[src/rtl/exec_control_datapath.sv]
// Decode-and-execute core: main control, 32-bit ALU, write-back mux.
// One-bit halt latch gates the architectural strobes once halt is seen.
module exec_control_datapath (
  input  logic        clk,
  input  logic        reset,
  input  logic [5:0]  opcode,
  input  logic [31:0] rs_data,
  input  logic [31:0] rt_data,
  input  logic [31:0] imm_ext,
  input  logic [31:0] mem_data,
  output logic        ext_sel,
  output logic        pc_wre,
  output logic        ins_mem_rw,
  output logic        reg_out,
  output logic        reg_wre,
  output logic [2:0]  alu_op,
  output logic        alu_src_b,
  output logic        alu_m2reg,
  output logic        pc_src,
  output logic        data_mem_rw,
  output logic [31:0] alu_result,
  output logic        zero,
  output logic [31:0] write_data
);

  localparam logic [5:0] OP_ADD  = 6'b000000;
  localparam logic [5:0] OP_ADDI = 6'b000001;
  localparam logic [5:0] OP_SUB  = 6'b000010;
  localparam logic [5:0] OP_ORI  = 6'b010000;
  localparam logic [5:0] OP_AND  = 6'b010001;
  localparam logic [5:0] OP_OR   = 6'b010010;
  localparam logic [5:0] OP_MOVE = 6'b100000;
  localparam logic [5:0] OP_SW   = 6'b100110;
  localparam logic [5:0] OP_LW   = 6'b100111;
  localparam logic [5:0] OP_BEQ  = 6'b110000;
  localparam logic [5:0] OP_HALT = 6'b111111;

  localparam logic [2:0] ALU_ADD  = 3'b000;
  localparam logic [2:0] ALU_SUB  = 3'b001;
  localparam logic [2:0] ALU_RSUB = 3'b010;
  localparam logic [2:0] ALU_OR   = 3'b011;
  localparam logic [2:0] ALU_AND  = 3'b100;
  localparam logic [2:0] ALU_ANDN = 3'b101;
  localparam logic [2:0] ALU_XOR  = 3'b110;
  localparam logic [2:0] ALU_XNOR = 3'b111;

  typedef struct packed {
    logic       ext_sel;
    logic       pc_wre;
    logic       reg_out;
    logic       reg_wre;
    logic [2:0] alu_op;
    logic       alu_src_b;
    logic       alu_m2reg;
    logic       is_beq;
    logic       data_mem_rw;
  } ctrl_t;

  ctrl_t       ctrl;
  logic        halted;
  logic        gate;
  logic [31:0] op_a;
  logic [31:0] op_b;

  always_comb begin
    ctrl        = '0;
    ctrl.pc_wre = 1'b1;
    unique case (opcode)
      OP_ADD, OP_MOVE: begin
        ctrl.reg_out = 1'b1;
        ctrl.reg_wre = 1'b1;
        ctrl.alu_op  = ALU_ADD;
      end
      OP_ADDI: begin
        ctrl.ext_sel   = 1'b1;
        ctrl.reg_wre   = 1'b1;
        ctrl.alu_src_b = 1'b1;
        ctrl.alu_op    = ALU_ADD;
      end
      OP_SUB: begin
        ctrl.reg_out = 1'b1;
        ctrl.reg_wre = 1'b1;
        ctrl.alu_op  = ALU_SUB;
      end
      OP_ORI: begin
        ctrl.reg_wre   = 1'b1;
        ctrl.alu_src_b = 1'b1;
        ctrl.alu_op    = ALU_OR;
      end
      OP_AND: begin
        ctrl.reg_out = 1'b1;
        ctrl.reg_wre = 1'b1;
        ctrl.alu_op  = ALU_AND;
      end
      OP_OR: begin
        ctrl.reg_out = 1'b1;
        ctrl.reg_wre = 1'b1;
        ctrl.alu_op  = ALU_OR;
      end
      OP_SW: begin
        ctrl.ext_sel     = 1'b1;
        ctrl.alu_src_b   = 1'b1;
        ctrl.alu_op      = ALU_ADD;
        ctrl.data_mem_rw = 1'b1;
      end
      OP_LW: begin
        ctrl.ext_sel   = 1'b1;
        ctrl.reg_wre   = 1'b1;
        ctrl.alu_src_b = 1'b1;
        ctrl.alu_op    = ALU_ADD;
        ctrl.alu_m2reg = 1'b1;
      end
      OP_BEQ: begin
        ctrl.ext_sel = 1'b1;
        ctrl.alu_op  = ALU_SUB;
        ctrl.is_beq  = 1'b1;
      end
      OP_HALT: begin
        ctrl.pc_wre = 1'b0;
      end
      default: begin
        ctrl.pc_wre = 1'b1;
      end
    endcase
  end

  assign op_a = rs_data;
  assign op_b = ctrl.alu_src_b ? imm_ext : rt_data;

  always_comb begin
    alu_result = '0;
    unique case (ctrl.alu_op)
      ALU_ADD:  alu_result = op_a + op_b;
      ALU_SUB:  alu_result = op_a - op_b;
      ALU_RSUB: alu_result = op_b - op_a;
      ALU_OR:   alu_result = op_a | op_b;
      ALU_AND:  alu_result = op_a & op_b;
      ALU_ANDN: alu_result = ~op_a & op_b;
      ALU_XOR:  alu_result = op_a ^ op_b;
      ALU_XNOR: alu_result = ~(op_a ^ op_b);
    endcase
  end

  assign zero       = (alu_result == 32'd0);
  assign write_data = ctrl.alu_m2reg ? mem_data : alu_result;

  always_ff @(posedge clk or negedge reset) begin
    if (!reset) begin
      halted <= 1'b0;
    end else if (opcode == OP_HALT) begin
      halted <= 1'b1;
    end
  end

  // State-changing strobes are suppressed while halted or held in reset.
  assign gate = halted | ~reset;

  assign ext_sel     = ctrl.ext_sel;
  assign ins_mem_rw  = 1'b0;
  assign reg_out     = ctrl.reg_out;
  assign alu_op      = ctrl.alu_op;
  assign alu_src_b   = ctrl.alu_src_b;
  assign alu_m2reg   = ctrl.alu_m2reg;
  assign pc_wre      = ctrl.pc_wre & ~gate;
  assign reg_wre     = ctrl.reg_wre & ~gate;
  assign data_mem_rw = ctrl.data_mem_rw & ~gate;
  assign pc_src      = ctrl.is_beq & zero & ~gate;

endmodule

[config.mk]
export PLATFORM = asap7
export DESIGN_NAME = exec_control_datapath
export DESIGN_NICKNAME = d
export VERILOG_FILES = /design/src/rtl/exec_control_datapath.sv
export SDC_FILE = /design/constraint.sdc
export NUM_CORES = 1
export LEC_CHECK = 0
export BUFFER_PORTS_ARGS = -buffer_cell BUFx4_ASAP7_75t_R
export CORE_AREA = 1 1 24 24.2
export CORNER = WC
export CTS_CLUSTER_SIZE = 40
export DETAILED_ROUTE_END_ITERATION = 8
export DIE_AREA = 0 0 25 25.2
export GPL_ROUTABILITY_DRIVEN = 0
export PLACE_DENSITY = 0.47
export SLEW_MARGIN = 20
export SYNTH_ARGS = -nofsm -noshare
export SYNTH_HDL_FRONTEND = slang
export SYNTH_SLANG_ARGS = --single-unit
[constraint.sdc]
# times in ps, capacitances in fF
create_clock -name clk -period 2110 [get_ports clk]
set_input_delay 316.5 -clock clk [delete_from_list [all_inputs] [get_ports clk]]
set_output_delay 316.5 -clock clk [all_outputs]
set_load 0.5 [all_outputs]
==> results by stage, run 1 <==
Synthesis:
- The share of the synthesized area in the top cell type is around a tenth.
- Summed over all instances, the cell type with the most area after synthesis is XNOR2x2.
- Summing every instance area after synthesis gives 156.3 sq um.
- Sequential elements use less than 1% of the synthesized area.
- The number of nets produced by synthesis is 1598.
- The post-synthesis share of cell area spent on full adders, half adders and majority gates is ~3.3%.
- Counting flops and latches in the post-synthesis netlist gives 1.
- The synthesized netlist devotes 30.98% of its cell area to simple gates.
- OA21x2 is the most common cell in the netlist.
- In the synthesized netlist the dominant register cell turns out to be DFFASRHQNx1.
- Ranked by instance count, the synthesized netlist is headed by OA21x2 (126), AO21x1 (123), BUFx2 (119), INVx1 (100), XNOR2x2 (99).
- The compound-gate portion of the synthesized area is 44.68%.
- For this run, asynchronously set or reset flops after synthesis account for 100.0%.
- The synthesized netlist devotes 12.11% of its cell area to XOR and XNOR gates.
- Synthesis handed over a netlist of 1460 instances.
- The dominant combinational cell family by area after synthesis is compound AO/OA/AOI/OAI gates.
- The synthesized netlist contains 44 unique library cells.
- The synthesis warning total is 1.
- The post-synthesis area per instance is 0.1071 sq um.
- In the post-synthesis netlist, the biggest area contributors are XNOR2x2 (10%), OA21x2 (8.2%), AO21x1 (6.9%), BUFx2 (5.5%), OR3x1 (5.2%).

Detailed routing:
- Dividing the detail-routed wire length by the instance count gives 3.409 um.
- The via count is 15418.
- In this run, the number of DRC markers left after iteration 0 of detailed routing was between 300 and 400.
- The antenna violation net count after detailed routing is 0.
- The post-detailed-route via-to-cell ratio is 8.902.
- The count of unresolved DRC violations after routing is 0.
- The first detailed-routing pass took 6 iterations.
- The final layout contains routed wiring with a total length of 5904 um.

Timing:
- Setup repair after global routing left no endpoint under its margin.
- After layout, the worst path uses 91.56% of the clock period.
- The number of max-slew violations in the final report is 0.
- Measured against its own limit, the worst slew margin works out to roughly a quarter.
- The fmax is 517.6 MHz.
- The accumulated negative setup slack is 0 ps.
- The final hold violation count is 0.
- The measured slew at the worst slew-check pin is 235.2 ps.
- The largest clock skew in the final design is 0 ps.
- The final-report setup violation count is 0.
- The final critical delay including setup and external delays is 1932 ps.

CTS:
- The latest clock arrival within the worst-skew pair is 0.05 ps.
- The number of gates resized after CTS was 0.
- In this run the post-CTS setup repair buffer count came out at 0.
- Clock-pin slew was measured on the worst setup and hold paths at about 0.15 ps.
- The count of hold-fix buffers inserted at cts is 0.

Global route:
- The number of global-route vias before repair came to 13279.
- The global router's overall resource usage is 10.68%.
- The remaining global-route overflow is 0.
- Entering global routing, the biggest net connects 45 pins.
- The first global-routing pass estimated 8315 um of wire.

Run status:
- The flow ran to the end, and the final reports show no timing, DRC or antenna violations.

Setup path:
- The startpoint type of the worst setup path is an input pin.
- The category of the most critical setup path is in -> out.
- The critical register-to-register path endpoint is halted.
- The most critical setup path has its endpoint at pc_src.
- For flop-to-flop paths, the worst setup slack is 1937 ps.
- The worst register-to-register path begins at halted.
- The required time reported for the critical path endpoint is 1794 ps.
- The depth of the worst register-to-register path is 1.
- The worst setup path is captured at a primary output.
- The highest net fanout along the worst path is 25.
- The arrival time reported for the critical path endpoint is roughly 1600 ps.
- The critical path launch point is opcode[3].

Final layout:
- The repair_antennas step left the layout with diodes totalling 0.
- The layout overhead on the synthesized area is 12.04%.
- In the final layout, the share of cells above drive strength 1 is 49.30%.
- The register containing the most flip-flops in the final layout is halted.
- In the final layout, the registers with the most flip-flops are halted (1).
- The flip-flop count of the largest register after layout is 1.
- After the last flow step, the layout net total stands at 1702.

Die:
- The floorplan die area is 630.0 sq um.
- Once the floorplan was initialized, standard cells occupied just under 30% of the core.
- The floorplan has 85 rows.
- The region available for standard cell placement spans 526.7 sq um.
- The height of the die is 25.20 um.
- The die is around 25 um wide.
- The count of boundary I/O pins is 213.

Placement:
- The count of input and output buffers is 211.
- The final HPWL from detailed placement is roughly 5000 um.

Worst hold path:
- The class of the worst hold path is reg -> reg.
- Along the worst hold path, the cell count comes to 1.

Flow run:
- Max-cap violations in this run came to 0.

Power and ir drop:
- The peak supply drop is ~0.095 mV.
- In this run the static leakage power is approximately 2000 nW.
- The cell area power density is 578.0 nW/um^2.
- Summing internal, switching and leakage power gives 0.1012 mW.
[layout make-up]
class	count	area, sq um
inverter	101	4.447
multi-input combinational	1233	142.3
tap	170	4.957
sequential	1	0.3791
timing repair buffer	225	22.93
fill	2655	351.6
tie	2	0.08748
[worst min-delay path by stage]
stage | startpoint | endpoint | slack (ps)
after floorplan | halted | halted | 92
after global placement | halted | halted | 100
after detailed placement | halted | halted | 101
after CTS | halted | halted | 101
after global routing | halted | halted | 104
final | halted | halted | 100
[where the power goes]
group	internal, mW	switching, mW
clock network	0	0
registers	0.000387	0
logic	0.0534	0.0454
[stage by stage]
| step | setup WS [ps] | instances | util (%) | hold WS (ps) | cell area [sq um] |
|---|---|---|---|---|---|
| after detailed placement | 171.1 | 1732 | 33.25 | 101.3 | 175.2 |
| final | 178.0 | 1732 | 33.25 | 99.82 | 175.2 |
| after global placement | 183.0 | 1728 | 33.15 | 100.1 | 174.6 |
| after global routing | 130.4 | 1732 | 33.25 | 104.2 | 175.2 |
| after floorplan | 390.5 | 1460 | - | 92.24 | 156.3 |
| after CTS | 170.8 | 1732 | 33.25 | 101.2 | 175.2 |
[metal layers]
layer | part of all wire, % | up-vias | wire length, um | GRT usage, %
M1 | - | 5695 | - | -
M2 | 44 | 8652 | 2585 | 28.41
M3 | 43 | 987 | 2567 | 19.53
M4 | 12 | 84 | 680 | 3.346
M5 | 1.2 | 0 | 71 | 0.7053
M6 | 0 | 0 | 0 | 0
M7 | 0 | - | 0 | 0
[layout by cell type (no fill, tap or decap), types with 3 or more instances in the layout]
cell	netlist	final
BUFx4	0	211
OA21x2	126	126
AO21x1	123	123
XNOR2x2	99	99
INVx1	100	99
OR3x1	93	93
NAND2x1	88	88
OR2x2	66	66
AND2x2	60	60
OA211x2	59	59
NOR2x1	44	44
AND3x1	44	44
OR4x1	43	43
MAJx2	36	36
OAI21x1	36	36
AO22x1	35	35
AO211x2	31	31
AND4x1	29	29
OR5x1	28	28
AO221x1	27	27
AO32x1	23	23
AOI21x1	21	21
XOR2x2	19	19
AOI211x1	14	14
AOI22x1	10	10
OA31x2	10	10
NOR3x1	10	10
AO31x2	10	10
OA33x2	9	9
OA22x2	7	7
AO222x2	7	7
AND5x1	6	6
AOI221x1	6	6
NAND3x1	6	6
BUFx3	3	5
BUFx2	119	4
BUFx6f	1	3
[cell families (layout without fill, tap and decap cells)]
kind of cell,Yosys count,after routing
AOI/OAI and AO/OA,560,560
and+or+nand+nor,517,517
buffers and inverters,224,326
xor gates and xnor gates,118,118
adders and majority gates,38,38
other,2,2
DFF,1,1
[worst max-delay path: stages]
cell,delay (ps)
BUFx4,56
INVx1,92
AND4x1,148
AO211x2,96
AND2x2,44
NOR2x1,25
FAx1,58
INVx1,25
OR4x1,56
AO32x1,78
XOR2x2,58
AO221x1,56
OR4x1,56
OR4x1,59
OR5x1,77
OR5x1,75
OR5x1,75
OR5x1,89
NOR3x1,26
BUFx4,40
(Power assumes the default switching activity.)
==> run 2: changes to the inputs <==
Settings changed: BUFFER_PORTS_ARGS -buffer_cell BUFx4_ASAP7_75t_R to default, DONT_BUFFER_PORTS from default to 1, PLACE_DENSITY 0.47 to 0.44.
==> run 2 against run 1 <==
Final cell count decreased by 12%. First-iteration DRC count decreased by 12%. Critical path depth is 2 lower. Fmax increased by 6.5%. Combinational power is 21% lower. Utilization decreased by 4.2 points. Register-to-register slack better by 2 ps. Sequential cell count unchanged. Routed wire length is 1.3% lower. Sequential share of layout area hardly changed. Cell area decreased by 13%. Global-route usage fell by 0.22 points. Critical path type unchanged. Critical endpoint unchanged. Largest power group unchanged.
==> results by stage, run 2 (synthesis results as in run 1) <==
CTS:
- The clock edge transition at the registers on the reported setup and hold paths is 0.1 ps (about the same).
- The number of resized instances in the post-cts repair step is 0 (unchanged).
- The latest clock arrival within the worst-skew pair is 0.04 ps (about the same).
- The count of hold-fix buffers inserted at cts is 0 (unchanged).
- The number of buffers added for setup after CTS is 0 (unchanged).

Detailed routing:
- The starting DRC count in detailed routing is 333 (-12%).
- The via count is 14498 (-6.0%).
- The antenna violation net count after detailed routing came to 0 (unchanged).
- The count of unresolved DRC violations after routing came to 0 (unchanged).
- The routed wire length on M4 was 691 um (+1.6%).
- The detailed-routed wire length on M3 is 2558 um (-0.35%).
- The M2 wire length is 2455 um (-5.0%).
- The post-detailed-route via-to-cell ratio is 9.557 (+7.4%).
- The total wirelength of the detailed-routed design is 5828 um (-1.3%).
- The routed length per instance is 3.842 um (+13%).
- The number of iterations in the first detailed-routing pass was 4 (-2).

Final layout:
- The most common cell after layout, fill and taps aside is OA21x2.
- The share of final-layout standard cells stronger than drive strength 1 is 41.20% (-8.1 points).
- The register containing the most flip-flops in the final layout is halted.
- The largest registers in the layout are halted (1).
- The post-layout net count is 1487 (-13%).
- From synthesis to final layout, the design area changed by -2.080%.
- The flip-flop count of the largest register after layout is 1 (unchanged).
- The number of diodes is 0 (unchanged).
- Leaving out fill and tap cells, the most frequent cells in the layout are OA21x2 (126), AO21x1 (123), XNOR2x2 (99), INVx1 (99), OR3x1 (93).

Global route:
- In this run the most used layer during global routing was M2.
- The M4 routing resource usage after global routing is 3.513% (+0.17 points).
- The global-route wire length before repair came to 8048 um (-3.2%).
- The number of global-route vias before repair is 12271 (-7.6%).
- The largest net degree at the start of global routing came to 49 (+8.9%).
- The global router's overall resource usage is 10.46% (-0.22 points).
- The M3 usage in global routing is 19.56% (+0.033 points).
- The fraction of M2 tracks used by global routing is 26.72% (-1.7 points).
- The remaining global-route overflow is 0 (unchanged).

Power and ir drop:
- The cell area power density is 523.6 nW/um^2 (-9.4%).
- The total leakage power is 1594 nW (-20%).
- The overall power consumption is 0.08015 mW (-21%).
- The peak supply drop is 0.08539 mV (-9.7%).

Timing:
- The measured slew at the worst slew-check pin is 237.3 ps (+2.162 ps).
- The final hold violation count is 0 (unchanged).
- The worst relative slew slack is 25.83% (-0.68 points).
- The accumulated negative setup slack is 0 ps (unchanged).
- The fmax is 551.1 MHz (+6.5%).
- The final-report setup violation count was 0 (unchanged).
- The fraction of the cycle the final worst path needs is 85.99% (-5.6 points).
- Setup repair after global routing left no endpoint under its margin.
- The largest clock skew in the final design is 0 ps (unchanged).
- The final critical delay including setup and external delays is 1814 ps (-117.5 ps).
- The number of max-slew violations in the final report was 0 (unchanged).
- The post-route worst hold slack was 98.40 ps (-1.425 ps).

Placement:
- The count of input and output buffers came to 0 (-100%).
- The final HPWL from detailed placement was 4930 um (-1.5%).

Die:
- The placement row count is 85 (unchanged).
- The area inside the core boundary is 526.7 sq um (unchanged).
- The count of boundary I/O pins is 213 (unchanged).
- The floorplan die area came to 630.0 sq um (unchanged).
- The height of the die is 25.20 um (unchanged).
- The die outline width is 25 um (unchanged).
- The effective utilization at floorplan came to 29.68% (unchanged).

Worst hold path:
- The class of the worst hold path is reg -> reg.

Flow run:
- The number of max-cap violations was 0 (unchanged).

Run status:
- The run finished with clean final reports.

Setup path:
- The arrival time reported for the critical path endpoint was 1498 ps (-117 ps).
- The critical path in this run is classified as in -> out.
- The required time reported for the critical path endpoint is 1794 ps (about the same).
- The worst setup path is captured at a primary output.
- STA classifies the critical path startpoint as an input pin.
- The highest net fanout along the worst path is 25 (unchanged).
## run 2: cell count changes in the layout (fill, tap and decap cells not counted)
cell,change
BUFx4f,-1
BUFx6f,-3
BUFx4,-211
BUFx5,+1
BUFx3,-2
BUFx2,+1
## run 2: final timing paths
kind / start / to / slack, ps / cells after the start
max: opcode[3] / pc_src / 296 / 18
min: halted / halted / 98 / 1
max reg2reg: halted / halted / 1938 / 1
min reg2reg: halted / halted / 98 / 1
max in group asynchronous: reset / halted / 1809 / 0
min in group asynchronous: reset / halted / 288 / 0
## run 2: area by class of cell
type	count	area, sq um
multi-input combinational	1233	142.3
tap	170	4.957
fill	2587	373.6
sequential	1	0.3791
timing repair buffer	10	0.8602
inverter	101	4.447
tie	2	0.08748
## run 2: power breakdown
group | internal (mW) | total [mW] | switching (mW)
combinational | 0.0385 | 0.0798 | 0.0396
sequential | 0.000387 | 0.000390 | 0
clock | 0 | 0 | 0
total | 0.0389 | 0.0802 | 0.0396
## run 2: layer usage
layer	vias up	part of all wire, %
M4	97	12
M5	0	2.1
M6	0	0
M3	955	44
M7	-	0
M1	5265	-
M2	8181	42
## run 2: metrics by stage
step           cell area, sq um  utilization, %  setup slack [ps]  std cells
2_1_floorplan             156.3               -             390.5       1460
3_3_place_gp              153.1           29.06             299.3       1517
3_5_place_dp              153.1           29.06             283.2       1517
4_1_cts                   153.1           29.06             281.1       1517
5_1_grt                   153.1           29.06             242.8       1517
6_report                  153.1           29.06             295.5       1517
## run 2: worst max-delay path, stage by stage
cell	delay (ps)
INVx1	72
AND4x1	144
AO211x2	94
AND2x2	44
NOR2x1	25
FAx1	58
INVx1	25
OR4x1	56
AO32x1	75
XOR2x2	57
AO221x1	60
OR4x1	58
OR4x1	58
OR5x1	78
OR5x1	76
OR5x1	75
OR5x1	89
NOR3x1	27
